Note: the PDK is modified. The flow below ran on ASAP7 with modified .lib files, in which the cells' delays, pin capacitances and power were randomly rescaled. The results are therefore not those of the original ASAP7. The other PDK files (.lef, .gds, wire RC) are unchanged.

## config.mk

```make
export PLATFORM = asap7
export DESIGN_NAME = alu_multicycle
export DESIGN_NICKNAME = d
export VERILOG_FILES = /design/src/rtl/alu_multicycle.sv
export SDC_FILE = /design/constraint.sdc
export NUM_CORES = 1
export LEC_CHECK = 0
export ABC_AREA = 1
export BC_NLDM_LIB_FILES = /design/modified/asap7sc7p5t_AO_RVT_FF_nldm_211120.lib /design/modified/asap7sc7p5t_INVBUF_RVT_FF_nldm_220122.lib /design/modified/asap7sc7p5t_OA_RVT_FF_nldm_211120.lib /design/modified/asap7sc7p5t_SIMPLE_RVT_FF_nldm_211120.lib /design/modified/asap7sc7p5t_SEQ_RVT_FF_nldm_220123.lib
export BUFFER_PORTS_ARGS = -buffer_cell BUFx4_ASAP7_75t_R
export CAP_MARGIN = 15
export CORE_MARGIN = 3
export CORE_UTILIZATION = 40
export CORNER = BC
export CTS_CLUSTER_DIAMETER = 40
export DETAILED_ROUTE_END_ITERATION = 7
export PLACE_DENSITY = 0.69
export SETUP_SLACK_MARGIN = 30.0
export SYNTH_ARGS = -nofsm -noshare
export SYNTH_HDL_FRONTEND = slang
export SYNTH_SLANG_ARGS = --single-unit
```

## constraint.sdc

```tcl
# times in ps, capacitances in fF
create_clock -name clk -period 838 [get_ports clk]
set_input_delay 251.4 -clock clk [delete_from_list [all_inputs] [get_ports clk]]
set_output_delay 251.4 -clock clk [all_outputs]
set_load 3 [all_outputs]
```

## src/rtl/alu_multicycle.sv

```systemverilog
`default_nettype none
// +------------------------------------------------------------------------------------------+
// | alu_multicycle: valid/ready MIPS ALU, single-cycle logic ops plus iterative multu/divu.   |
// | Define ALU_DIV_EN to build the restoring divider. Revision: 1.0                          |
// +------------------------------------------------------------------------------------------+
module alu_multicycle #(
  parameter int WIDTH = 32
) (
  input  logic             clk,
  input  logic             rst_n,
  input  logic             in_valid,
  output logic             in_ready,
  input  logic [3:0]       aluctrl,
  input  logic [WIDTH-1:0] a,
  input  logic [WIDTH-1:0] b,
  output logic             out_valid,
  input  logic             out_ready,
  output logic [WIDTH-1:0] result,
  output logic [WIDTH-1:0] result_hi,
  output logic             zero,
  output logic             div_by_zero
);

  localparam int SH_W  = $clog2(WIDTH);
  localparam int CNT_W = $clog2(WIDTH) + 1;

  localparam logic [CNT_W-1:0] c_last = CNT_W'(WIDTH - 1);
  localparam logic [CNT_W-1:0] c_one  = CNT_W'(1);

  localparam logic [3:0] c_op_and   = 4'b0000;
  localparam logic [3:0] c_op_or    = 4'b0001;
  localparam logic [3:0] c_op_add   = 4'b0010;
  localparam logic [3:0] c_op_sub   = 4'b0110;
  localparam logic [3:0] c_op_slt   = 4'b0111;
  localparam logic [3:0] c_op_xor   = 4'b0011;
  localparam logic [3:0] c_op_nor   = 4'b1100;
  localparam logic [3:0] c_op_sll   = 4'b1000;
  localparam logic [3:0] c_op_srl   = 4'b1001;
  localparam logic [3:0] c_op_sra   = 4'b1010;
  localparam logic [3:0] c_op_sltu  = 4'b1011;
  localparam logic [3:0] c_op_multu = 4'b1101;
`ifdef ALU_DIV_EN
  localparam logic [3:0] c_op_divu  = 4'b1110;
`endif

  typedef enum logic [1:0] {
    ST_IDLE = 2'd0,
    ST_ITER = 2'd1,
    ST_DONE = 2'd2
  } state_t;

  state_t r_state;
  state_t w_state_nxt;

  logic [WIDTH-1:0] r_result;
  logic [WIDTH-1:0] r_result_hi;
  logic             r_zero;
  logic [WIDTH-1:0] r_acc;
  logic [WIDTH-1:0] r_mq;
  logic [WIDTH-1:0] r_opnd;
  logic [CNT_W-1:0] r_cnt;

  logic             w_accept;
  logic             w_is_mul;
  logic             w_iterative;
  logic             w_last;
  logic [SH_W-1:0]  w_sh;
  logic [WIDTH-1:0] w_single;
  logic [WIDTH:0]   w_mul_sum;
  logic [WIDTH-1:0] w_step_hi;
  logic [WIDTH-1:0] w_step_lo;

  assign in_ready  = (r_state == ST_IDLE);
  assign out_valid = (r_state == ST_DONE);
  assign result    = r_result;
  assign result_hi = r_result_hi;
  assign zero      = r_zero;

  assign w_accept = in_valid & in_ready;
  assign w_is_mul = (aluctrl == c_op_multu);
  assign w_last   = (r_cnt == c_last);
  assign w_sh     = b[SH_W-1:0];

`ifdef ALU_DIV_EN
  logic             r_is_div;
  logic             r_dbz;
  logic             w_is_div;
  logic             w_b_zero;
  logic [WIDTH:0]   w_div_shift;
  logic [WIDTH:0]   w_div_diff;

  assign w_is_div    = (aluctrl == c_op_divu);
  assign w_b_zero    = (b == '0);
  assign w_iterative = w_is_mul | (w_is_div & ~w_b_zero);
  assign div_by_zero = r_dbz;

  always_ff @(posedge clk) begin
    if (!rst_n) begin
      r_dbz <= 1'b0;
    end else if (w_accept) begin
      r_dbz <= w_is_div & w_b_zero;
    end
  end
`else
  assign w_iterative = w_is_mul;
  assign div_by_zero = 1'b0;
`endif

  always_comb begin
    w_single = '0;
    case (aluctrl)
      c_op_and:  w_single = a & b;
      c_op_or:   w_single = a | b;
      c_op_add:  w_single = a + b;
      c_op_sub:  w_single = a - b;
      c_op_slt:  w_single = {{(WIDTH-1){1'b0}}, ($signed(a) < $signed(b))};
      c_op_xor:  w_single = a ^ b;
      c_op_nor:  w_single = ~(a | b);
      c_op_sll:  w_single = a << w_sh;
      c_op_srl:  w_single = a >> w_sh;
      c_op_sra:  w_single = $signed(a) >>> w_sh;
      c_op_sltu: w_single = {{(WIDTH-1){1'b0}}, (a < b)};
      default:   w_single = '0;
    endcase
  end

  // One iteration step. Multiply shifts {acc, mq} right; divide shifts it left.
  always_comb begin
    w_mul_sum = {1'b0, r_acc} + (r_mq[0] ? {1'b0, r_opnd} : '0);
    w_step_hi = w_mul_sum[WIDTH:1];
    w_step_lo = {w_mul_sum[0], r_mq[WIDTH-1:1]};
`ifdef ALU_DIV_EN
    w_div_shift = {r_acc, r_mq[WIDTH-1]};
    w_div_diff  = w_div_shift - {1'b0, r_opnd};
    if (r_is_div) begin
      if (!w_div_diff[WIDTH]) begin
        w_step_hi = w_div_diff[WIDTH-1:0];
        w_step_lo = {r_mq[WIDTH-2:0], 1'b1};
      end else begin
        w_step_hi = w_div_shift[WIDTH-1:0];
        w_step_lo = {r_mq[WIDTH-2:0], 1'b0};
      end
    end
`endif
  end

  always_ff @(posedge clk) begin
    if (!rst_n) begin
      r_state <= ST_IDLE;
    end else begin
      r_state <= w_state_nxt;
    end
  end

  always_comb begin
    w_state_nxt = r_state;
    case (r_state)
      ST_IDLE: if (w_accept) w_state_nxt = w_iterative ? ST_ITER : ST_DONE;
      ST_ITER: if (w_last) w_state_nxt = ST_DONE;
      ST_DONE: if (out_ready) w_state_nxt = ST_IDLE;
      default: w_state_nxt = ST_IDLE;
    endcase
  end

  always_ff @(posedge clk) begin
    if (!rst_n) begin
      r_result    <= '0;
      r_result_hi <= '0;
      r_zero      <= 1'b1;
      r_acc       <= '0;
      r_mq        <= '0;
      r_opnd      <= '0;
      r_cnt       <= '0;
`ifdef ALU_DIV_EN
      r_is_div    <= 1'b0;
`endif
    end else begin
      case (r_state)
        ST_IDLE: begin
          if (w_accept) begin
            r_cnt <= '0;
            r_acc <= '0;
            if (w_is_mul) begin
              r_mq   <= b;
              r_opnd <= a;
`ifdef ALU_DIV_EN
              r_is_div <= 1'b0;
            end else if (w_is_div && w_b_zero) begin
              r_result    <= '1;
              r_result_hi <= a;
              r_zero      <= 1'b0;
            end else if (w_is_div) begin
              r_mq     <= a;
              r_opnd   <= b;
              r_is_div <= 1'b1;
`endif
            end else begin
              r_result    <= w_single;
              r_result_hi <= '0;
              r_zero      <= (w_single == '0);
            end
          end
        end
        ST_ITER: begin
          r_acc <= w_step_hi;
          r_mq  <= w_step_lo;
          r_cnt <= r_cnt + c_one;
          if (w_last) begin
            r_result    <= w_step_lo;
            r_result_hi <= w_step_hi;
            r_zero      <= (w_step_lo == '0);
          end
        end
        default: ;
      endcase
    end
  end

endmodule
`default_nettype wire
```

## asap7_excerpts/config.mk

```make
# From asap7/config.mk (excerpt)
# A value set with ?= is a default, which the design's own settings replace.
export DONT_USE_CELLS          = *x1p*_ASAP7* *xp*_ASAP7*
export DONT_USE_CELLS          += SDF* ICG*
export PLACE_DENSITY ?= 0.60
export MIN_ROUTING_LAYER       ?= M2
export MIN_CLK_ROUTING_LAYER   ?= M4
export MAX_ROUTING_LAYER       ?= M7
```

## asap7_excerpts/tech.lef

```lef
# From asap7/lef/asap7_tech_1x_201209.lef (excerpt)
LAYER M1
  TYPE ROUTING ;
  DIRECTION VERTICAL ;
  PITCH 0.036 ;
  WIDTH 0.018 ;
END M1
LAYER M2
  TYPE ROUTING ;
  DIRECTION HORIZONTAL ;
  WIDTH 0.018 ;
  PITCH 0.045 0.036 ;
END M2
LAYER M3
  TYPE ROUTING ;
  DIRECTION VERTICAL ;
  PITCH 0.036 ;
  WIDTH 0.018 ;
END M3
LAYER M4
  TYPE ROUTING ;
  DIRECTION HORIZONTAL ;
  PITCH 0.048 ;
  WIDTH 0.024 ;
END M4
LAYER M5
  TYPE ROUTING ;
  DIRECTION VERTICAL ;
  PITCH 0.048 ;
  WIDTH 0.024 ;
END M5
LAYER M6
  TYPE ROUTING ;
  DIRECTION HORIZONTAL ;
  PITCH 0.064 ;
  WIDTH 0.032 ;
END M6
LAYER M7
  TYPE ROUTING ;
  DIRECTION VERTICAL ;
  PITCH 0.064 ;
  WIDTH 0.032 ;
  TYPE ROUTING ;
  DIRECTION VERTICAL ;
END M7
# From asap7/lef/asap7sc7p5t_28_R_1x_220121a.lef (excerpt)
SITE asap7sc7p5t
  CLASS CORE ;
  SIZE 0.054 BY 0.270 ;
END asap7sc7p5t
```

## asap7_excerpts/setRC.tcl

```tcl
# From asap7/setRC.tcl (excerpt)
# kohm/um and fF/um, for estimates until the routed wires are extracted.
set_layer_rc -layer M2 -resistance 4.62311E-02 -capacitance 1.84542E-01
set_layer_rc -layer M3 -resistance 3.63251E-02 -capacitance 1.53955E-01
set_layer_rc -layer M4 -resistance 2.03083E-02 -capacitance 1.89434E-01
set_layer_rc -layer M5 -resistance 1.93005E-02 -capacitance 1.71593E-01
set_layer_rc -layer M6 -resistance 1.18619E-02 -capacitance 1.76146E-01
set_layer_rc -layer M7 -resistance 1.25311E-02 -capacitance 1.47030E-01
set_wire_rc -signal -resistance 3.23151E-02 -capacitance 1.73323E-01
set_wire_rc -clock -resistance 5.13971E-02 -capacitance 1.44549E-01
```

## asap7_excerpts/modified/cells.lib

```liberty
/* modified .lib: these are not the original PDK's values */
/* An excerpt, not the whole library; the values are the modified ones that the flow read. It holds,
   for a selection of cell families, the type with the most total area after synthesis of the first
   run. Some cells of the worst setup path after synthesis of the first run are included. Delay
   tables are given for some arcs of that path, cut to the rows and columns near its slews and
   loads. Where several tables fit an arc's edges, the slowest sets its delay; tables that set no
   delay on this path are left out. Further tables are examples, with their first few index points
   only. All files have the units and conditions of the first. Everything else is left out. */
/* /design/modified/asap7sc7p5t_AO_RVT_FF_nldm_211120.lib (modified) */
library (asap7sc7p5t_AO_RVT_FF_nldm_211120) {
  delay_model : table_lookup;
  capacitive_load_unit (1,ff);
  leakage_power_unit : "1pW";
  time_unit : "1ps";
  voltage_unit : "1V";
  nom_voltage : 0.77;
  lu_table_template (delay_template_7x7_x1) {
    variable_1 : input_net_transition;
    variable_2 : total_output_net_capacitance;
  }
  power_lut_template (power_template_7x7_x1) {
    variable_1 : input_transition_time;
    variable_2 : total_output_net_capacitance;
  }
  cell (AOI211x1_ASAP7_75t_R) {
    area : 0.17496;
    pin (Y) {
      direction : output;
      function : "(!A1 * !B * !C) + (!A2 * !B * !C)";
      max_capacitance : 46.08;
      timing () {
        related_pin : "B";
        timing_sense : negative_unate;
        timing_type : combinational;
        when : "(!A1 * A2 * !C)";
        cell_rise (delay_template_7x7_x1) {
          index_1 ("10, 20, 40");
          index_2 ("0.72, 1.44");
          values ( \
            "8.17846, 10.3718", \
            "9.6394, 12.1046", \
            "11.7271, 14.6553" \
          );
        }
      }
    }
    pin (A1) {
      direction : input;
      capacitance : 1.08061;
    }
    pin (A2) {
      direction : input;
      capacitance : 1.17646;
    }
    pin (B) {
      direction : input;
      capacitance : 1.15059;
    }
    pin (C) {
      direction : input;
      capacitance : 1.25042;
    }
  }
  cell (AOI21x1_ASAP7_75t_R) {
    area : 0.11664;
    leakage_power () {
      value : 63.8262;
    }
    pin (Y) {
      direction : output;
      function : "(!A1 * !B) + (!A2 * !B)";
      max_capacitance : 23.04;
      internal_power () {
        related_pin : "B";
        when : "(!A1 * !A2)";
        rise_power (power_template_7x7_x1) {
          index_1 ("5, 10");
          index_2 ("0.36, 0.72");
          values ( \
            "0.233856, 0.237299", \
            "0.22992, 0.231831" \
          );
        }
      }
    }
    pin (A1) {
      direction : input;
      capacitance : 1.46295;
    }
    pin (A2) {
      direction : input;
      capacitance : 1.28593;
    }
    pin (B) {
      direction : input;
      capacitance : 1.46511;
    }
  }
}
/* /design/modified/asap7sc7p5t_INVBUF_RVT_FF_nldm_220122.lib (modified) */
library (asap7sc7p5t_INVBUF_RVT_FF_nldm_211120) {
  lu_table_template (delay_template_7x7_x1) {
    variable_1 : input_net_transition;
    variable_2 : total_output_net_capacitance;
  }
  cell (BUFx2_ASAP7_75t_R) {
    area : 0.0729;
    leakage_power () {
      value : 56.5361;
    }
    pin (Y) {
      direction : output;
      function : "A";
      max_capacitance : 92.16;
    }
    pin (A) {
      direction : input;
      capacitance : 0.588583;
    }
  }
  cell (BUFx3_ASAP7_75t_R) {
    area : 0.08748;
    pin (Y) {
      direction : output;
      function : "A";
      max_capacitance : 92.16;
      timing () {
        related_pin : "A";
        timing_sense : positive_unate;
        timing_type : combinational;
        cell_rise (delay_template_7x7_x1) {
          index_1 ("5, 10, 20");
          index_2 ("2.88, 5.76, 11.52");
          values ( \
            "16.7211, 20.3723, 27.0688", \
            "18.6198, 22.2571, 28.9441", \
            "22.0437, 25.6969, 32.3297" \
          );
        }
      }
    }
    pin (A) {
      direction : input;
      capacitance : 0.707383;
    }
  }
  cell (INVx1_ASAP7_75t_R) {
    area : 0.04374;
    leakage_power () {
      value : 15.9819;
    }
    pin (Y) {
      direction : output;
      function : "!A";
      max_capacitance : 46.08;
      timing () {
        related_pin : "A";
        timing_sense : negative_unate;
        timing_type : combinational;
        cell_fall (delay_template_7x7_x1) {
          index_1 ("10, 20");
          index_2 ("0.72, 1.44, 2.88, 5.76");
          values ( \
            "4.31461, 5.7938, 8.29988, 13.1215", \
            "5.43222, 7.41695, 10.482, 15.5119" \
          );
        }
      }
    }
    pin (A) {
      direction : input;
      capacitance : 0.724739;
    }
  }
}
/* /design/modified/asap7sc7p5t_OA_RVT_FF_nldm_211120.lib (modified) */
library (asap7sc7p5t_OA_RVT_FF_nldm_211120) {
  lu_table_template (delay_template_7x7_x1) {
    variable_1 : input_net_transition;
    variable_2 : total_output_net_capacitance;
  }
  cell (OA21x2_ASAP7_75t_R) {
    area : 0.10206;
    leakage_power () {
      value : 61.5644;
    }
    pin (Y) {
      direction : output;
      function : "(A1 * B) + (A2 * B)";
      max_capacitance : 92.16;
    }
    pin (A1) {
      direction : input;
      capacitance : 0.735845;
    }
    pin (A2) {
      direction : input;
      capacitance : 0.771703;
    }
    pin (B) {
      direction : input;
      capacitance : 0.757222;
    }
  }
  cell (OAI21x1_ASAP7_75t_R) {
    area : 0.11664;
    pin (Y) {
      direction : output;
      function : "(!A1 * !A2) + (!B)";
      max_capacitance : 46.08;
      timing () {
        related_pin : "A2";
        timing_sense : negative_unate;
        timing_type : combinational;
        cell_rise (delay_template_7x7_x1) {
          index_1 ("5, 10, 20, 40");
          index_2 ("0.72, 1.44, 2.88");
          values ( \
            "7.16514, 8.93038, 12.4025", \
            "8.26912, 10.0594, 13.5469", \
            "9.98496, 12.0299, 15.8003", \
            "12.4734, 14.9706, 19.3391" \
          );
        }
      }
    }
    pin (A1) {
      direction : input;
      capacitance : 1.47466;
    }
    pin (A2) {
      direction : input;
      capacitance : 1.28391;
    }
    pin (B) {
      direction : input;
      capacitance : 1.64088;
    }
  }
}
/* /design/modified/asap7sc7p5t_SIMPLE_RVT_FF_nldm_211120.lib (modified) */
library (asap7sc7p5t_SIMPLE_RVT_FF_nldm_250407) {
  lu_table_template (delay_template_7x7) {
    variable_1 : input_net_transition;
    variable_2 : total_output_net_capacitance;
  }
  power_lut_template (power_template_7x7) {
    variable_1 : input_transition_time;
    variable_2 : total_output_net_capacitance;
  }
  cell (AND2x2_ASAP7_75t_R) {
    area : 0.08748;
    cell_leakage_power : 65.8004;
    leakage_power () {
      value : 65.8004;
    }
    pin (Y) {
      direction : output;
      function : "(A * B)";
      max_capacitance : 92.16;
      internal_power () {
        related_pin : "B";
        rise_power (power_template_7x7) {
          index_1 ("5, 10, 20");
          index_2 ("1.44, 2.88");
          values ( \
            "0.617897, 0.638531", \
            "0.608554, 0.62659", \
            "0.596796, 0.607952" \
          );
        }
      }
    }
    pin (A) {
      direction : input;
      capacitance : 0.571182;
    }
    pin (B) {
      direction : input;
      capacitance : 0.582781;
    }
  }
  cell (AND3x1_ASAP7_75t_R) {
    area : 0.08748;
    pin (Y) {
      direction : output;
      function : "(A * B * C)";
      max_capacitance : 46.08;
      timing () {
        related_pin : "A";
        timing_sense : positive_unate;
        timing_type : combinational;
        cell_rise (delay_template_7x7) {
          index_1 ("5, 10, 20, 40");
          index_2 ("0.72, 1.44, 2.88");
          values ( \
            "15.393, 17.8948, 22.1667", \
            "16.6202, 19.108, 23.3733", \
            "19.0527, 21.5536, 25.8324", \
            "22.3294, 24.8554, 29.2444" \
          );
        }
      }
    }
    pin (A) {
      direction : input;
      capacitance : 0.659855;
    }
    pin (B) {
      direction : input;
      capacitance : 0.618571;
    }
    pin (C) {
      direction : input;
      capacitance : 0.651871;
    }
  }
  cell (FAx1_ASAP7_75t_R) {
    area : 0.20412;
    pin (CON) {
      direction : output;
      function : "(!A * !B) + (!A * !CI) + (!B * !CI)";
      max_capacitance : 46.08;
      timing () {
        related_pin : "CI";
        timing_sense : negative_unate;
        timing_type : combinational;
        when : "(!A * B)";
        cell_rise (delay_template_7x7) {
          index_1 ("20, 40");
          index_2 ("0.72, 1.44, 2.88");
          values ( \
            "15.4644, 18.8097, 25.3745", \
            "19.8123, 23.8801, 30.8354" \
          );
        }
      }
    }
    pin (SN) {
      direction : output;
      function : "(A * B * !CI) + (A * !B * CI) + (!A * B * CI) + (!A * !B * !CI)";
      max_capacitance : 46.08;
    }
    pin (A) {
      direction : input;
      capacitance : 2.53367;
    }
    pin (B) {
      direction : input;
      capacitance : 2.78006;
    }
    pin (CI) {
      direction : input;
      capacitance : 2.0476;
    }
  }
  cell (MAJx2_ASAP7_75t_R) {
    area : 0.13122;
    cell_leakage_power : 103.259;
    leakage_power () {
      value : 103.259;
    }
    pin (Y) {
      direction : output;
      function : "(A * B) + (A * C) + (B * C)";
      max_capacitance : 92.16;
    }
    pin (A) {
      direction : input;
      capacitance : 0.81851;
    }
    pin (B) {
      direction : input;
      capacitance : 1.55087;
    }
    pin (C) {
      direction : input;
      capacitance : 1.33555;
    }
  }
  cell (NAND2x1_ASAP7_75t_R) {
    area : 0.08748;
    cell_leakage_power : 37.2416;
    leakage_power () {
      value : 37.2416;
    }
    pin (Y) {
      direction : output;
      function : "(!A) + (!B)";
      max_capacitance : 46.08;
      timing () {
        related_pin : "B";
        timing_sense : negative_unate;
        timing_type : combinational;
        cell_fall (delay_template_7x7) {
          index_1 ("10, 20");
          index_2 ("0.72, 1.44, 2.88");
          values ( \
            "8.01683, 10.3804, 14.2757", \
            "9.70915, 12.8467, 17.8327" \
          );
        }
      }
    }
    pin (A) {
      direction : input;
      capacitance : 1.06819;
    }
    pin (B) {
      direction : input;
      capacitance : 1.06974;
    }
  }
  cell (NOR2x1_ASAP7_75t_R) {
    area : 0.08748;
    cell_leakage_power : 45.4142;
    leakage_power () {
      value : 45.4142;
    }
    pin (Y) {
      direction : output;
      function : "(!A * !B)";
      max_capacitance : 46.08;
      timing () {
        related_pin : "A";
        timing_sense : negative_unate;
        timing_type : combinational;
        cell_rise (delay_template_7x7) {
          index_1 ("5, 10");
          index_2 ("0.72, 1.44, 2.88");
          values ( \
            "8.30596, 10.6185, 15.1415", \
            "9.79789, 12.1842, 16.7298" \
          );
        }
      }
    }
    pin (A) {
      direction : input;
      capacitance : 1.42717;
    }
    pin (B) {
      direction : input;
      capacitance : 1.44649;
    }
  }
  cell (OR2x2_ASAP7_75t_R) {
    area : 0.08748;
    cell_leakage_power : 53.3995;
    leakage_power () {
      value : 53.3995;
    }
    pin (Y) {
      direction : output;
      function : "(A) + (B)";
      max_capacitance : 92.16;
    }
    pin (A) {
      direction : input;
      capacitance : 0.700425;
    }
    pin (B) {
      direction : input;
      capacitance : 0.697891;
    }
  }
  cell (OR3x1_ASAP7_75t_R) {
    area : 0.08748;
    pin (Y) {
      direction : output;
      function : "(A) + (B) + (C)";
      max_capacitance : 46.08;
      timing () {
        related_pin : "C";
        timing_sense : positive_unate;
        timing_type : combinational;
        cell_rise (delay_template_7x7) {
          index_1 ("10, 20, 40");
          index_2 ("0.72, 1.44, 2.88");
          values ( \
            "11.5425, 13.5024, 17.1667", \
            "13.7075, 15.695, 19.3795", \
            "16.5545, 18.5323, 22.2073" \
          );
        }
      }
    }
    pin (A) {
      direction : input;
      capacitance : 0.797508;
    }
    pin (B) {
      direction : input;
      capacitance : 0.748088;
    }
    pin (C) {
      direction : input;
      capacitance : 0.788447;
    }
  }
  cell (TIELOx1_ASAP7_75t_R) {
    area : 0.04374;
    cell_leakage_power : 0.799376;
    leakage_power () {
      value : 0.799376;
    }
    pin (L) {
      direction : output;
      function : "0";
    }
  }
  cell (XNOR2x2_ASAP7_75t_R) {
    area : 0.16038;
    pin (Y) {
      direction : output;
      function : "(A * B) + (!A * !B)";
      max_capacitance : 92.16;
      timing () {
        related_pin : "B";
        timing_sense : non_unate;
        timing_type : combinational;
        cell_rise (delay_template_7x7) {
          index_1 ("10, 20, 40");
          index_2 ("5.76, 11.52");
          values ( \
            "32.8548, 41.9098", \
            "35.9389, 44.995", \
            "40.158, 49.2148" \
          );
        }
      }
    }
    pin (A) {
      direction : input;
      capacitance : 0.963194;
    }
    pin (B) {
      direction : input;
      capacitance : 0.902763;
    }
  }
  cell (XOR2x2_ASAP7_75t_R) {
    area : 0.16038;
    cell_leakage_power : 159.297;
    leakage_power () {
      value : 159.297;
    }
    pin (Y) {
      direction : output;
      function : "(A * !B) + (!A * B)";
      max_capacitance : 92.16;
    }
    pin (A) {
      direction : input;
      capacitance : 0.886285;
    }
    pin (B) {
      direction : input;
      capacitance : 0.962749;
    }
  }
}
/* /design/modified/asap7sc7p5t_SEQ_RVT_FF_nldm_220123.lib (modified) */
library (asap7sc7p5t_SEQ_RVT_FF_nldm_220123) {
  lu_table_template (delay_template_7x7) {
    variable_1 : input_net_transition;
    variable_2 : total_output_net_capacitance;
  }
  power_lut_template (passive_power_template_7x1) {
    variable_1 : input_transition_time;
  }
  cell (DFFHQNx1_ASAP7_75t_R) {
    area : 0.2916;
    leakage_power () {
      value : 129.6;
    }
    pin (QN) {
      direction : output;
      function : "IQN";
      max_capacitance : 46.08;
      timing () {
        related_pin : "CLK";
        timing_sense : non_unate;
        timing_type : rising_edge;
        cell_rise (delay_template_7x7) {
          index_1 ("5, 10, 20");
          index_2 ("0.72, 1.44, 2.88");
          values ( \
            "28.3541, 31.1524, 35.7276", \
            "29.6754, 32.4402, 37.0206", \
            "31.829, 34.629, 39.2034" \
          );
        }
      }
    }
    pin (CLK) {
      direction : input;
      capacitance : 0.584651;
      internal_power () {
        when : "(!D * !QN)";
        fall_power (passive_power_template_7x1) {
          index_1 ("5, 10");
          values ( \
            "0.693441, 0.687844" \
          );
        }
      }
    }
    pin (D) {
      direction : input;
      capacitance : 0.695912;
    }
    ff (IQN,IQNN) {
      clocked_on : "CLK";
      next_state : "!D";
    }
  }
}
```

(results with the modified .lib)
## Cells and area after synthesis of the first run, for the excerpt's cell types

Instances and area:

| cell | count | area of all instances (sq um) |
|---|---|---|
| AOI21x1 | 446 | 52.021 |
| DFFHQNx1 | 169 | 49.280 |
| AND2x2 | 279 | 24.407 |
| OA21x2 | 220 | 22.453 |
| OAI21x1 | 158 | 18.429 |
| NAND2x1 | 210 | 18.371 |
| INVx1 | 412 | 18.021 |
| NOR2x1 | 114 | 9.973 |
| AND3x1 | 86 | 7.523 |
| BUFx2 | 101 | 7.363 |
| AOI211x1 | 40 | 6.998 |
| XOR2x2 | 28 | 4.491 |
| XNOR2x2 | 27 | 4.330 |
| BUFx3 | 49 | 4.287 |
| OR2x2 | 19 | 1.662 |
| OR3x1 | 14 | 1.225 |
| MAJx2 | 8 | 1.050 |
| FAx1 | 4 | 0.816 |
| TIELOx1 | 1 | 0.044 |
| types not in the excerpt (28) | 658 | 70.553 |
| total | 3,043 | 323.297 |

## Worst setup path after synthesis of the first run, arc by arc

OpenSTA, ideal clock, no wires.

- Path kind: input to register
- Arrival at the input port: 251.4 ps

Arc by arc:

| cell | pins | transitions | slew at the input (ps) | fanout | output load (fF) | arc delay (ps) | output arrival (ps) |
|---|---|---|---|---|---|---|---|
| BUFx3 | A to Y | rise to rise | 0.0 | 5 | 4.99 | 17.5 | 268.9 |
| XNOR2x2 | B to Y | rise to rise | 16.5 | 9 | 10.73 | 42.7 | 311.6 |
| AND2x2 | B to Y | rise to rise | 41.7 | 3 | 1.90 | 22.3 | 333.9 |
| AND2x2 | B to Y | rise to rise | 10.2 | 3 | 1.98 | 16.3 | 350.2 |
| AND3x1 | A to Y | rise to rise | 9.6 | 1 | 1.44 | 19.0 | 369.2 |
| AOI21x1 | A1 to Y | rise to fall | 12.8 | 3 | 2.89 | 10.2 | 379.4 |
| OAI21x1 | A2 to Y | fall to rise | 14.3 | 2 | 2.38 | 13.3 | 392.6 |
| AOI221x1 | B2 to Y | rise to fall | 19.1 | 1 | 2.05 | 14.3 | 406.9 |
| FAx1 | CI to CON | fall to rise | 32.0 | 1 | 0.77 | 18.4 | 425.3 |
| OR3x1 | C to Y | rise to rise | 26.5 | 1 | 1.31 | 16.3 | 441.5 |
| OAI22x1 | B1 to Y | rise to fall | 9.9 | 1 | 1.46 | 9.4 | 450.9 |
| AOI21x1 | B to Y | fall to rise | 19.4 | 1 | 1.07 | 9.7 | 460.6 |
| NAND2x1 | B to Y | rise to fall | 11.6 | 1 | 1.15 | 9.8 | 470.4 |
| AOI211x1 | B to Y | fall to rise | 12.2 | 1 | 0.72 | 8.5 | 478.9 |
| INVx1 | A to Y | rise to fall | 11.3 | 1 | 1.46 | 6.0 | 485.0 |
| AOI21x1 | B to Y | fall to rise | 7.3 | 2 | 2.11 | 9.3 | 494.3 |
| AND3x1 | A to Y | rise to rise | 14.1 | 1 | 0.66 | 17.4 | 511.7 |
| AND3x1 | A to Y | rise to rise | 8.6 | 1 | 0.66 | 16.1 | 527.8 |
| AND4x1 | A to Y | rise to rise | 8.6 | 1 | 0.57 | 18.5 | 546.3 |
| AND2x2 | A to Y | rise to rise | 9.1 | 1 | 1.28 | 14.6 | 560.8 |
| AOI21x1 | A2 to Y | rise to fall | 7.7 | 1 | 1.28 | 6.0 | 566.9 |
| OAI21x1 | A2 to Y | fall to rise | 9.0 | 1 | 0.70 | 8.0 | 574.9 |

- Data arrival time: 574.9 ps
- Data required time: 826.5 ps
- Setup slack: 251.7 ps

(results with the modified .lib)
==> impl_metrics.tcl, run 1 <==
set metrics [dict create \
    status "finished, final reports clean" \
    p_leak_nw 152 \
    fmax_mhz 1580 \
    die_h_um 34.4 \
    hold_violations 0 \
    grt_overflow 0 \
    crit_chain "BUFx4 -> INVx1 -> AND2x2 -> AO21x1 -> AO21x1 -> AOI21x1 -> INVx1 -> AOI21x1 -> OAI21x1 -> AOI221x1 -> FAx1 -> OR3x1 -> OAI22x1 -> AOI21x1 -> NAND2x1 -> AOI211x1 -> INVx1 -> AOI21x1 -> AND3x1 -> AND3x1 -> AND4x1 -> AND2x2 -> AOI21x1 -> OAI21x1" \
    slew_headroom 0.0647 \
    start_util 0.405 \
    wirelength_mm 9.71 \
    p_int_mw 0.739 \
    drv_cap 0 \
    synth_top_area_cell "AOI21x1" \
    ant_nets 0 \
    synth_top_area_share 0.161 \
    antenna_cells 0 \
    drive_above_1_share 0.283 \
    required_ps 898 \
    p_sw_mw 0.517 \
    pwr-share-seq 0.263 \
    setup_viol 0 \
    critPathKind "primary input to register" \
    postCtsSetupBuffers 0 \
    cpPeakStageDelay_ps 71 \
    max-vdd-ir-drop_mv 2.05 \
    grt_pass1_vias 23400 \
    num_io_pins 140 \
    dieWidth_um 34.4 \
    avgSynthCellArea_sq_um 0.106 \
    place_area_sq_um 330 \
    ys_ff_latch 169 \
    synth_cell_types 47 \
    first_pass_iters 4 \
    cpMostUsedCell "AOI21x1" \
    cts_root_buf "BUFx8" \
    stdcell_area_sq_um 336 \
    period_minus_slack_ps 634 \
    syn-cell-area_sq_um 323 \
    rsz0062_at_grt "no" \
    routabilityCongestion 0.670 \
    tightest_slew_ps 299 \
    ctsLongestPathBuffers 2 \
    power_density_nw_per_um2 3740 \
    numCtsBuffers 17 \
    vias 27000 \
    crit_path_end_kind "register" \
    seq_area_frac_synth 0.152 \
    swShare 0.412 \
    fin_worst_skew_ps 7.99 \
    synth_fp_nets 3119 \
    syn_to_final_growth_pct 4.04 \
    ctsHoldBuffers 0 \
    wl_per_cell_um 2.94 \
    fin_cells 3304 \
    critPathMaxFanout 25 \
    yosysMostFrequentCell "AOI21x1" \
    die-area_sq_um 1190 \
    synth-main-ff-cell "DFFHQNx1" \
    ys_top_cells_by_count "446 x AOI21x1, 429 x AO21x1, 412 x INVx1" \
    h-tree-depth 4 \
    synth.area.top_cells "AOI21x1 16%, DFFHQNx1 15%, AO21x1 12%" \
    cp_top_family "compound AO/OA/AOI/OAI gates" \
    port_buffers 138 \
    clk_pin_slew_ps 14 \
    worst_hold_path_type "register to register" \
    yosysWarnings 1 \
    p_comb_frac 0.436 \
    cts_tree "done" \
    num-nets-final 3106 \
    fin_setup_tns_ps 0 \
    final.period_utilization 0.757 \
    grt_usage 0.0951 \
    critPathLaunchType "primary input" \
    core_sq_um 798 \
    hpwl_mm 8.05 \
    cts_resized 0 \
    grt_pass1_wl_mm 14.1 \
    holdWs_ps 32.5 \
    async_flop_share 0 \
    vias_per_cell 8.17 \
    slowest_stage "INVx1" \
    row_count 104 \
    drt_iter0_drc 531 \
    dp_cells 3272 \
    final_max_slew_viol_count 0 \
    clkSinkCount 169 \
    clk_latency_ps 80 \
    cp.buffers_inverters 4 \
    drc 0 \
    arrival_ps 693 \
    clkPwrFrac 0.301 \
    grt_max_degree 76 \
    syn_inst 3043 \
]
## metal layers
metal | global-route usage | up-vias | wire length, um
M7 | 0 | - | 0
M6 | 0 | 0 | 18
M5 | 0.0267 | 10 | 402
M4 | 0.0382 | 212 | 1550
M3 | 0.183 | 2015 | 4450
M2 | 0.214 | 14500 | 3280
M1 | - | 10200 | -
## cell type report
| type | count | area [sq um] |
|---|---|---|
| tap | 261 | 7.61 |
| clock inverter | 13 | 1.18 |
| sequential | 169 | 49.3 |
| inverter | 421 | 18.6 |
| multi-input combinational | 2266 | 238 |
| timing repair buffer | 154 | 15.7 |
| tie | 1 | 0.0437 |
| fill | 4114 | 461 |
| clock buffer | 19 | 5.54 |
## logic make-up after synthesis
logic type / share of synthesized area
adder cells (fa/ha/maj): 0.00577
AND/OR/NAND/NOR: 0.228
XOR/XNOR: 0.0278
other: 0.000135
AO/OA/AOI/OAI: 0.476
flip-flops: 0.152
buffers and inverters: 0.110
## placed cells by master, fill, tap and decap left out, types with 28 or more instances in the layout
cell type,synthesis,routed
AOI211x1,40,40
OA21x2,220,220
AOI22x1,33,33
BUFx4,1,138
DFFHQNx1,169,169
AO21x1,429,429
AND2x2,279,279
INVx1,412,408
NOR2x1,114,114
AND3x1,86,86
XOR2x2,28,28
OAI21x1,158,158
NAND2x1,210,210
AOI21x1,446,446
## metrics by stage
stage | setup WS (ps) | power, mW | utilization
3_5_place_dp | 146 | 0.883 | 0.413
4_1_cts | 217 | 1.25 | 0.422
6_report | 204 | 1.26 | 0.422
5_1_grt | 198 | 1.29 | 0.422
2_1_floorplan | 252 | 0.788 | -
3_3_place_gp | 150 | 0.882 | 0.413
## power by group through the flow
stage | clock network, mW | registers [mW] | logic [mW]
global route | 0.390 | 0.331 | 0.566
floorplan | 0 | 0.337 | 0.451
finish | 0.378 | 0.330 | 0.548
detailed placement | 0 | 0.340 | 0.543
global placement | 0 | 0.340 | 0.541
CTS | 0.380 | 0.331 | 0.543
## registers in the layout, summed over array words and instances (netlist names)
name / flops
r_acc: 32
r_cnt: 6
r_mq: 32
r_opnd: 32
r_state: 2
result: 32
result_hi: 32
zero: 1
## final timing paths
check	from	endpoint	cells past startpoint	slack, ps
hold / removal	r_opnd[0]	r_opnd[0]	1	32
setup / recovery	b[3]	zero	24	204
hold reg to reg	r_opnd[0]	r_opnd[0]	1	32
setup reg to reg	r_mq[0]	result_hi[27]	15	404
(Power assumes the default switching activity.)
==> run 2: changes to the inputs <==
==> constraint.sdc (replaced) <==
# times in ps, capacitances in fF
create_clock -name clk -period 650 [get_ports clk]
set_input_delay 195 -clock clk [delete_from_list [all_inputs] [get_ports clk]]
set_output_delay 195 -clock clk [all_outputs]
set_load 3 [all_outputs]
(results with the modified .lib)
==> run 2 against run 1 <==
Net effect:
- final cell count rose by 0.45%
- combinational power increased by 30%
- worst setup slack got worse by 62 ps
- hold slack improved by 0.56 ps
- design area increased by 0.65%
- largest power group unchanged
- critical path depth down 9
- via count is 0.43% higher
==> impl_metrics.tcl, run 2 (synthesis gave the netlist of run 1 again) <==
set metrics [dict create \
    grt_pass1_vias 23600 \
    reg2reg_to "result[24]" \
    fmax_mhz 1970 \
    final_common_cell "AOI21x1" \
    postCtsSetupBuffers 0 \
    wl_per_cell_um 2.96 \
    p_leak_nw 154 \
    vias_per_cell 8.17 \
    utilization 0.424 \
    port_buffers 138 \
    power_density_nw_per_um2 4780 \
    core_sq_um 798 \
    slowest_stage "BUFx3" \
    power_mw 1.62 \
    num_io_pins 140 \
    drive_above_1_share 0.286 \
    clkPwrFrac 0.298 \
    max-vdd-ir-drop_mv 2.60 \
    setup_viol 0 \
    antenna_cells 0 \
    final.period_utilization 0.781 \
    fin_worst_skew_ps 8.39 \
    drv_cap 0 \
    routabilityCongestion 0.682 \
    crit_path_end_kind "register" \
    first_pass_iters 4 \
    drt_iter0_drc 504 \
    cp_top_family "buffers and inverters" \
    cpMostUsedCell "OAI21x1" \
    die-area_sq_um 1190 \
    cp.buffers_inverters 3 \
    h-tree-depth 4 \
    p_comb_frac 0.439 \
    grt_usage 0.0958 \
    p_int_mw 0.952 \
    ctsLongestPathBuffers 2 \
    rsz0062_at_grt "no" \
    dieWidth_um 34.4 \
    grt_pass1_wl_mm 14.2 \
    ctsHoldBuffers 0 \
    ant_nets 0 \
    grt_overflow 0 \
    fin_cells 3319 \
    row_count 104 \
    cpPeakStageDelay_ps 70 \
    slew_headroom 0.249 \
    start_util 0.405 \
    vias 27100 \
    required_ps 710 \
    p_sw_mw 0.666 \
    syn_to_final_growth_pct 4.71 \
    critPathMaxFanout 38 \
    arrival_ps 568 \
    dp_cells 3287 \
    clk_latency_ps 80 \
    clkSinkCount 169 \
    tightest_slew_ps 240 \
    period_minus_slack_ps 508 \
    grt_max_degree 69 \
    cts_tree "done" \
    swShare 0.411 \
    drc 0 \
    clk_pin_slew_ps 15 \
    worstRegToRegCells 9 \
    n_fill_cell 4189 \
    r2r_start "r_state[1]" \
    hold_path_end "r_mq[7]" \
    layout_common_cells "446 x AOI21x1, 429 x AO21x1, 408 x INVx1" \
    crit_chain "BUFx4 -> BUFx3 -> FAx1 -> INVx1 -> AOI21x1 -> OAI21x1 -> OAI21x1 -> XOR2x2 -> AOI22x1 -> AND3x1 -> AND2x2 -> AND4x1 -> AND4x2 -> AOI21x1 -> OAI21x1" \
    final_max_slew_viol_count 0 \
    critPathLaunchType "primary input" \
    numCtsBuffers 17 \
    hold_violations 0 \
    critPathKind "primary input to register" \
    wirelength_mm 9.84 \
    cts_root_buf "BUFx8" \
    pwr-share-seq 0.263 \
    fin_setup_tns_ps 0 \
    holdPathStages 1 \
    hpwl_mm 8.13 \
    status "finished, final reports clean" \
    die_h_um 34.4 \
    num-nets-final 3122 \
    hp-start "r_mq[7]" \
    cts_resized 0 \
    worst_hold_path_type "register to register" \
    rrSetupSlack_ps 237 \
]
run 2: cell types whose count changed in the layout (fill, tap and decap cells not counted):
cell          delta
BUFx2            +2
INVx6            +1
INVx5            -2
BUFx6f           +5
CKINVDCx6p67     +1
INVx3            +1
CKINVDCx5p33     +1
BUFx4f           -2
BUFx3           +10
INVx4            -3
BUFx12f          +1
run 2: worst max path at each step:
stage | startpoint | end | slack [ps] | cells after the start
2_1_floorplan | b[11] | zero | 120 | 22
3_3_place_gp | a[11] | zero | 81 | 22
3_5_place_dp | a[11] | zero | 80 | 22
4_1_cts | a[11] | zero | 150 | 22
5_1_grt | a[11] | zero | 136 | 22
6_report | b[1] | zero | 142 | 15
run 2: power groups by stage:
| stage | Sequential [mW] | Combinational, mW | Clock [mW] |
|---|---|---|---|
| global route | 0.426 | 0.733 | 0.498 |
| detailed placement | 0.438 | 0.701 | 0 |
| CTS | 0.426 | 0.703 | 0.484 |
| floorplan | 0.435 | 0.581 | 0 |
| global placement | 0.438 | 0.700 | 0 |
| finish | 0.426 | 0.710 | 0.482 |
run 2: layout make-up:
cell class / instances / area (sq um) / share of cell area
clock buffer: 19 / 5.45 / 0.0161
multi-input combinational: 2266 / 238 / 0.704
timing repair buffer: 170 / 17.5 / 0.0518
inverter: 421 / 18.6 / 0.0550
tap: 261 / 7.61 / 0.0225
tie: 1 / 0.0437 / 0.000129
sequential: 169 / 49.3 / 0.146
clock inverter: 12 / 1.57 / 0.00465
run 2: routing by layer:
layer | wire [um] | GRT usage
M7 | 0 | 0
M6 | 18 | 0
M5 | 431 | 0.0289
M4 | 1600 | 0.0403
M3 | 4410 | 0.180
M2 | 3380 | 0.218
run 2: through the flow:
step	hold slack (ps)	setup WS (ps)	cell area, sq um
final	33.0	142	339
after detailed placement	32.8	79.6	331
after floorplan	31.2	120	323
after global routing	33.6	136	339
after global placement	32.3	80.8	331
after CTS	33.0	150	338
run 2: worst reg2reg max path: cells and delay by family, from the launching register on:
kind	cells	stage delay [ps]
DFF	1	29
AOI/OAI and AO/OA	4	128
and+or+nand+nor	2	103
buffers and inverters	3	146
==> run 3: changes to the inputs <==
--- a/config.mk
+++ b/config.mk
@@ -14,7 +14,7 @@
 export CORNER = BC
 export CTS_CLUSTER_DIAMETER = 40
 export DETAILED_ROUTE_END_ITERATION = 7
-export PLACE_DENSITY = 0.69
+export PLACE_DENSITY = 0.71
 export SETUP_SLACK_MARGIN = 30.0
 export SYNTH_ARGS = -nofsm -noshare
 export SYNTH_HDL_FRONTEND = slang
==> constraint.sdc (replaced) <==
# times in ps, capacitances in fF
create_clock -name clk -period 420 [get_ports clk]
set_input_delay 126 -clock clk [delete_from_list [all_inputs] [get_ports clk]]
set_output_delay 126 -clock clk [all_outputs]
set_load 3 [all_outputs]
(results with the modified .lib)
==> run 3 against run 2 <==
Net effect:
- sequential power is 54% higher
- clock power is 60% higher
- register-to-register slack worse by 180 ps
- design area is 12% higher
- core utilization is 5.0 points higher
- hold slack worse by 0.75 ps
- total power is 67% higher
- combinational power is 80% higher
- largest power group unchanged
==> impl_metrics.tcl, run 3 (synthesis gave the netlist of run 1 again) <==
set metrics [dict create \
    tightest_slew_ps 288 \
    crit_chain "BUFx4 -> XNOR2x2 -> AND2x4 -> AND2x4 -> AND3x1 -> AOI21x1 -> OAI21x1 -> AOI221x1 -> FAx1 -> OR3x1 -> OAI22x1 -> AOI21x1 -> NAND2x1 -> AOI211x1 -> INVx1 -> AOI21x1 -> AND3x1 -> AND3x1 -> AND4x1 -> AND2x2 -> AOI21x1 -> OAI21x1" \
    m3_usage 0.196 \
    antenna_cells 0 \
    n_fill_cell 4201 \
    rsz0062_at_grt "no" \
    drt_iter0_drc 586 \
    grt_max_degree 82 \
    gr-usage-m4 0.0403 \
    p_sw_mw 1.08 \
    clkSinkCount 169 \
    top_usage_layer "M2" \
    grt_usage 0.0993 \
    wl_per_cell_um 2.72 \
    start_util 0.405 \
    rrSetupSlack_ps 56 \
    port_buffers 138 \
    path_depth 22 \
    cp-startpoint "a[13]" \
    cts_root_buf "BUFx8" \
    hpwl_mm 8.71 \
    utilization 0.474 \
    die-area_sq_um 1190 \
    critPathLaunchType "primary input" \
    critPathMaxFanout 3 \
    place_ws_ps -41.5 \
    hold_violations 0 \
    crit_path_end_kind "register" \
    wirelength_mm 10.1 \
    die_h_um 34.4 \
    vias_per_cell 7.79 \
    grt_pass1_vias 25000 \
    p_comb_frac 0.472 \
    row_count 104 \
    drc 0 \
    grt_overflow 0 \
    grt.m2_usage 0.223 \
    core_sq_um 798 \
    cp.buffers_inverters 2 \
    first_pass_iters 4 \
    slowest_stage "XNOR2x2" \
    r2r_start "r_mq[0]" \
    worst_hold_path_type "register to register" \
    grt_pass1_wl_mm 14.7 \
    holdWs_ps 32.3 \
    vias 29100 \
    power_density_nw_per_um2 7150 \
    drive_above_1_share 0.372 \
    numCtsBuffers 17 \
    max-vdd-ir-drop_mv 4.30 \
    fmax_mhz 2600 \
    clkPwrFrac 0.285 \
    num_io_pins 140 \
    reg2reg_to "r_acc[29]" \
    cts_tree "done" \
    cpMostUsedCell "AOI21x1" \
    clk_latency_ps 79 \
    period_minus_slack_ps 385 \
    setup_viol 0 \
    status "finished, final reports clean" \
    final_max_slew_viol_count 0 \
    num-nets-final 3538 \
    drv_cap 0 \
    p_int_mw 1.62 \
    route.m4.wl_mm 1.75 \
    ctsHoldBuffers 0 \
    final_common_cell "AOI21x1" \
    ctsLongestPathBuffers 2 \
    p_leak_nw 177 \
    layout_common_cells "446 x AOI21x1, 429 x AO21x1, 406 x INVx1" \
    dieWidth_um 34.4 \
    route.m3.wl_mm 4.73 \
    swShare 0.401 \
    final.period_utilization 0.917 \
    required_ps 480 \
    slew_headroom 0.100 \
    ant_nets 0 \
    cpPeakStageDelay_ps 28 \
    h-tree-depth 4 \
    syn_to_final_growth_pct 17.0 \
    worst_slack_ps 35.0 \
    cp-endpoint "zero" \
    cp_top_family "simple AND/OR/NAND/NOR gates" \
    worstRegToRegCells 18 \
    clk_pin_slew_ps 15 \
    fin_worst_skew_ps 6.55 \
    pwr-share-seq 0.243 \
    critPathKind "primary input to register" \
    wl_m2_mm 3.34 \
    routabilityCongestion 0.671 \
    power_mw 2.71 \
    arrival_ps 445 \
]
-- run 3: changes by cell type in the layout (fill, tap and decap cells not counted), sizes merged --
cell and delta:
INV -1, BUF +416, CKINVDC +2
-- run 3: worst min path at each step --
stage	startpoint	to	slack, ps	cells after the start
floorplan	r_mq[7]	r_mq[7]	31	1
global route	r_opnd[0]	r_opnd[0]	34	1
CTS	r_opnd[0]	r_opnd[0]	32	1
finish	r_opnd[0]	r_opnd[0]	32	1
detailed placement	r_opnd[0]	r_opnd[0]	32	1
global placement	r_opnd[0]	r_opnd[0]	32	1
-- run 3: power groups by stage --
stage                     registers, mW  logic, mW  clock network [mW]
final                             0.658       1.28               0.771
after detailed placement          0.678       1.26                   0
after global routing              0.659       1.32               0.797
after global placement            0.678       1.26                   0
after floorplan                   0.672      0.904                   0
after CTS                         0.658       1.27               0.776
-- run 3: area by class of cell --
type	count	area, sq um	share of cell area
clock buffer	19	5.54	0.0146
clock inverter	13	2.19	0.00578
inverter	421	18.6	0.0492
multi-input combinational	2266	239	0.632
sequential	169	49.3	0.130
tap	261	7.61	0.0201
tie	1	0.0437	0.000116
timing repair buffer	586	56.1	0.148
-- run 3: through the flow --
step                TNS (ps)  instance area, sq um  cells
detailed placement      -168                   370   3703
global route               0                   378   3736
CTS                        0                   378   3735
global placement        -155                   370   3703
finish                     0                   378   3736
floorplan              -30.7                   324   3043
-- run 3: repair_timing --
| action | 4_1_cts | 5_1_grt |
|---|---|---|
| resized for setup | 0 | 7 |
| setup buffers | 0 | 1 |
| hold endpoints to repair | 0 | 0 |
| endpoints found under the setup margin | 0 | 1 |
-- run 3: layer usage --
metal,part of all wire,vias to the layer above
M6,0.00089,0
M1,-,11100
M3,0.47,2219
M4,0.17,210
M5,0.031,10
M7,0,-
M2,0.33,15600
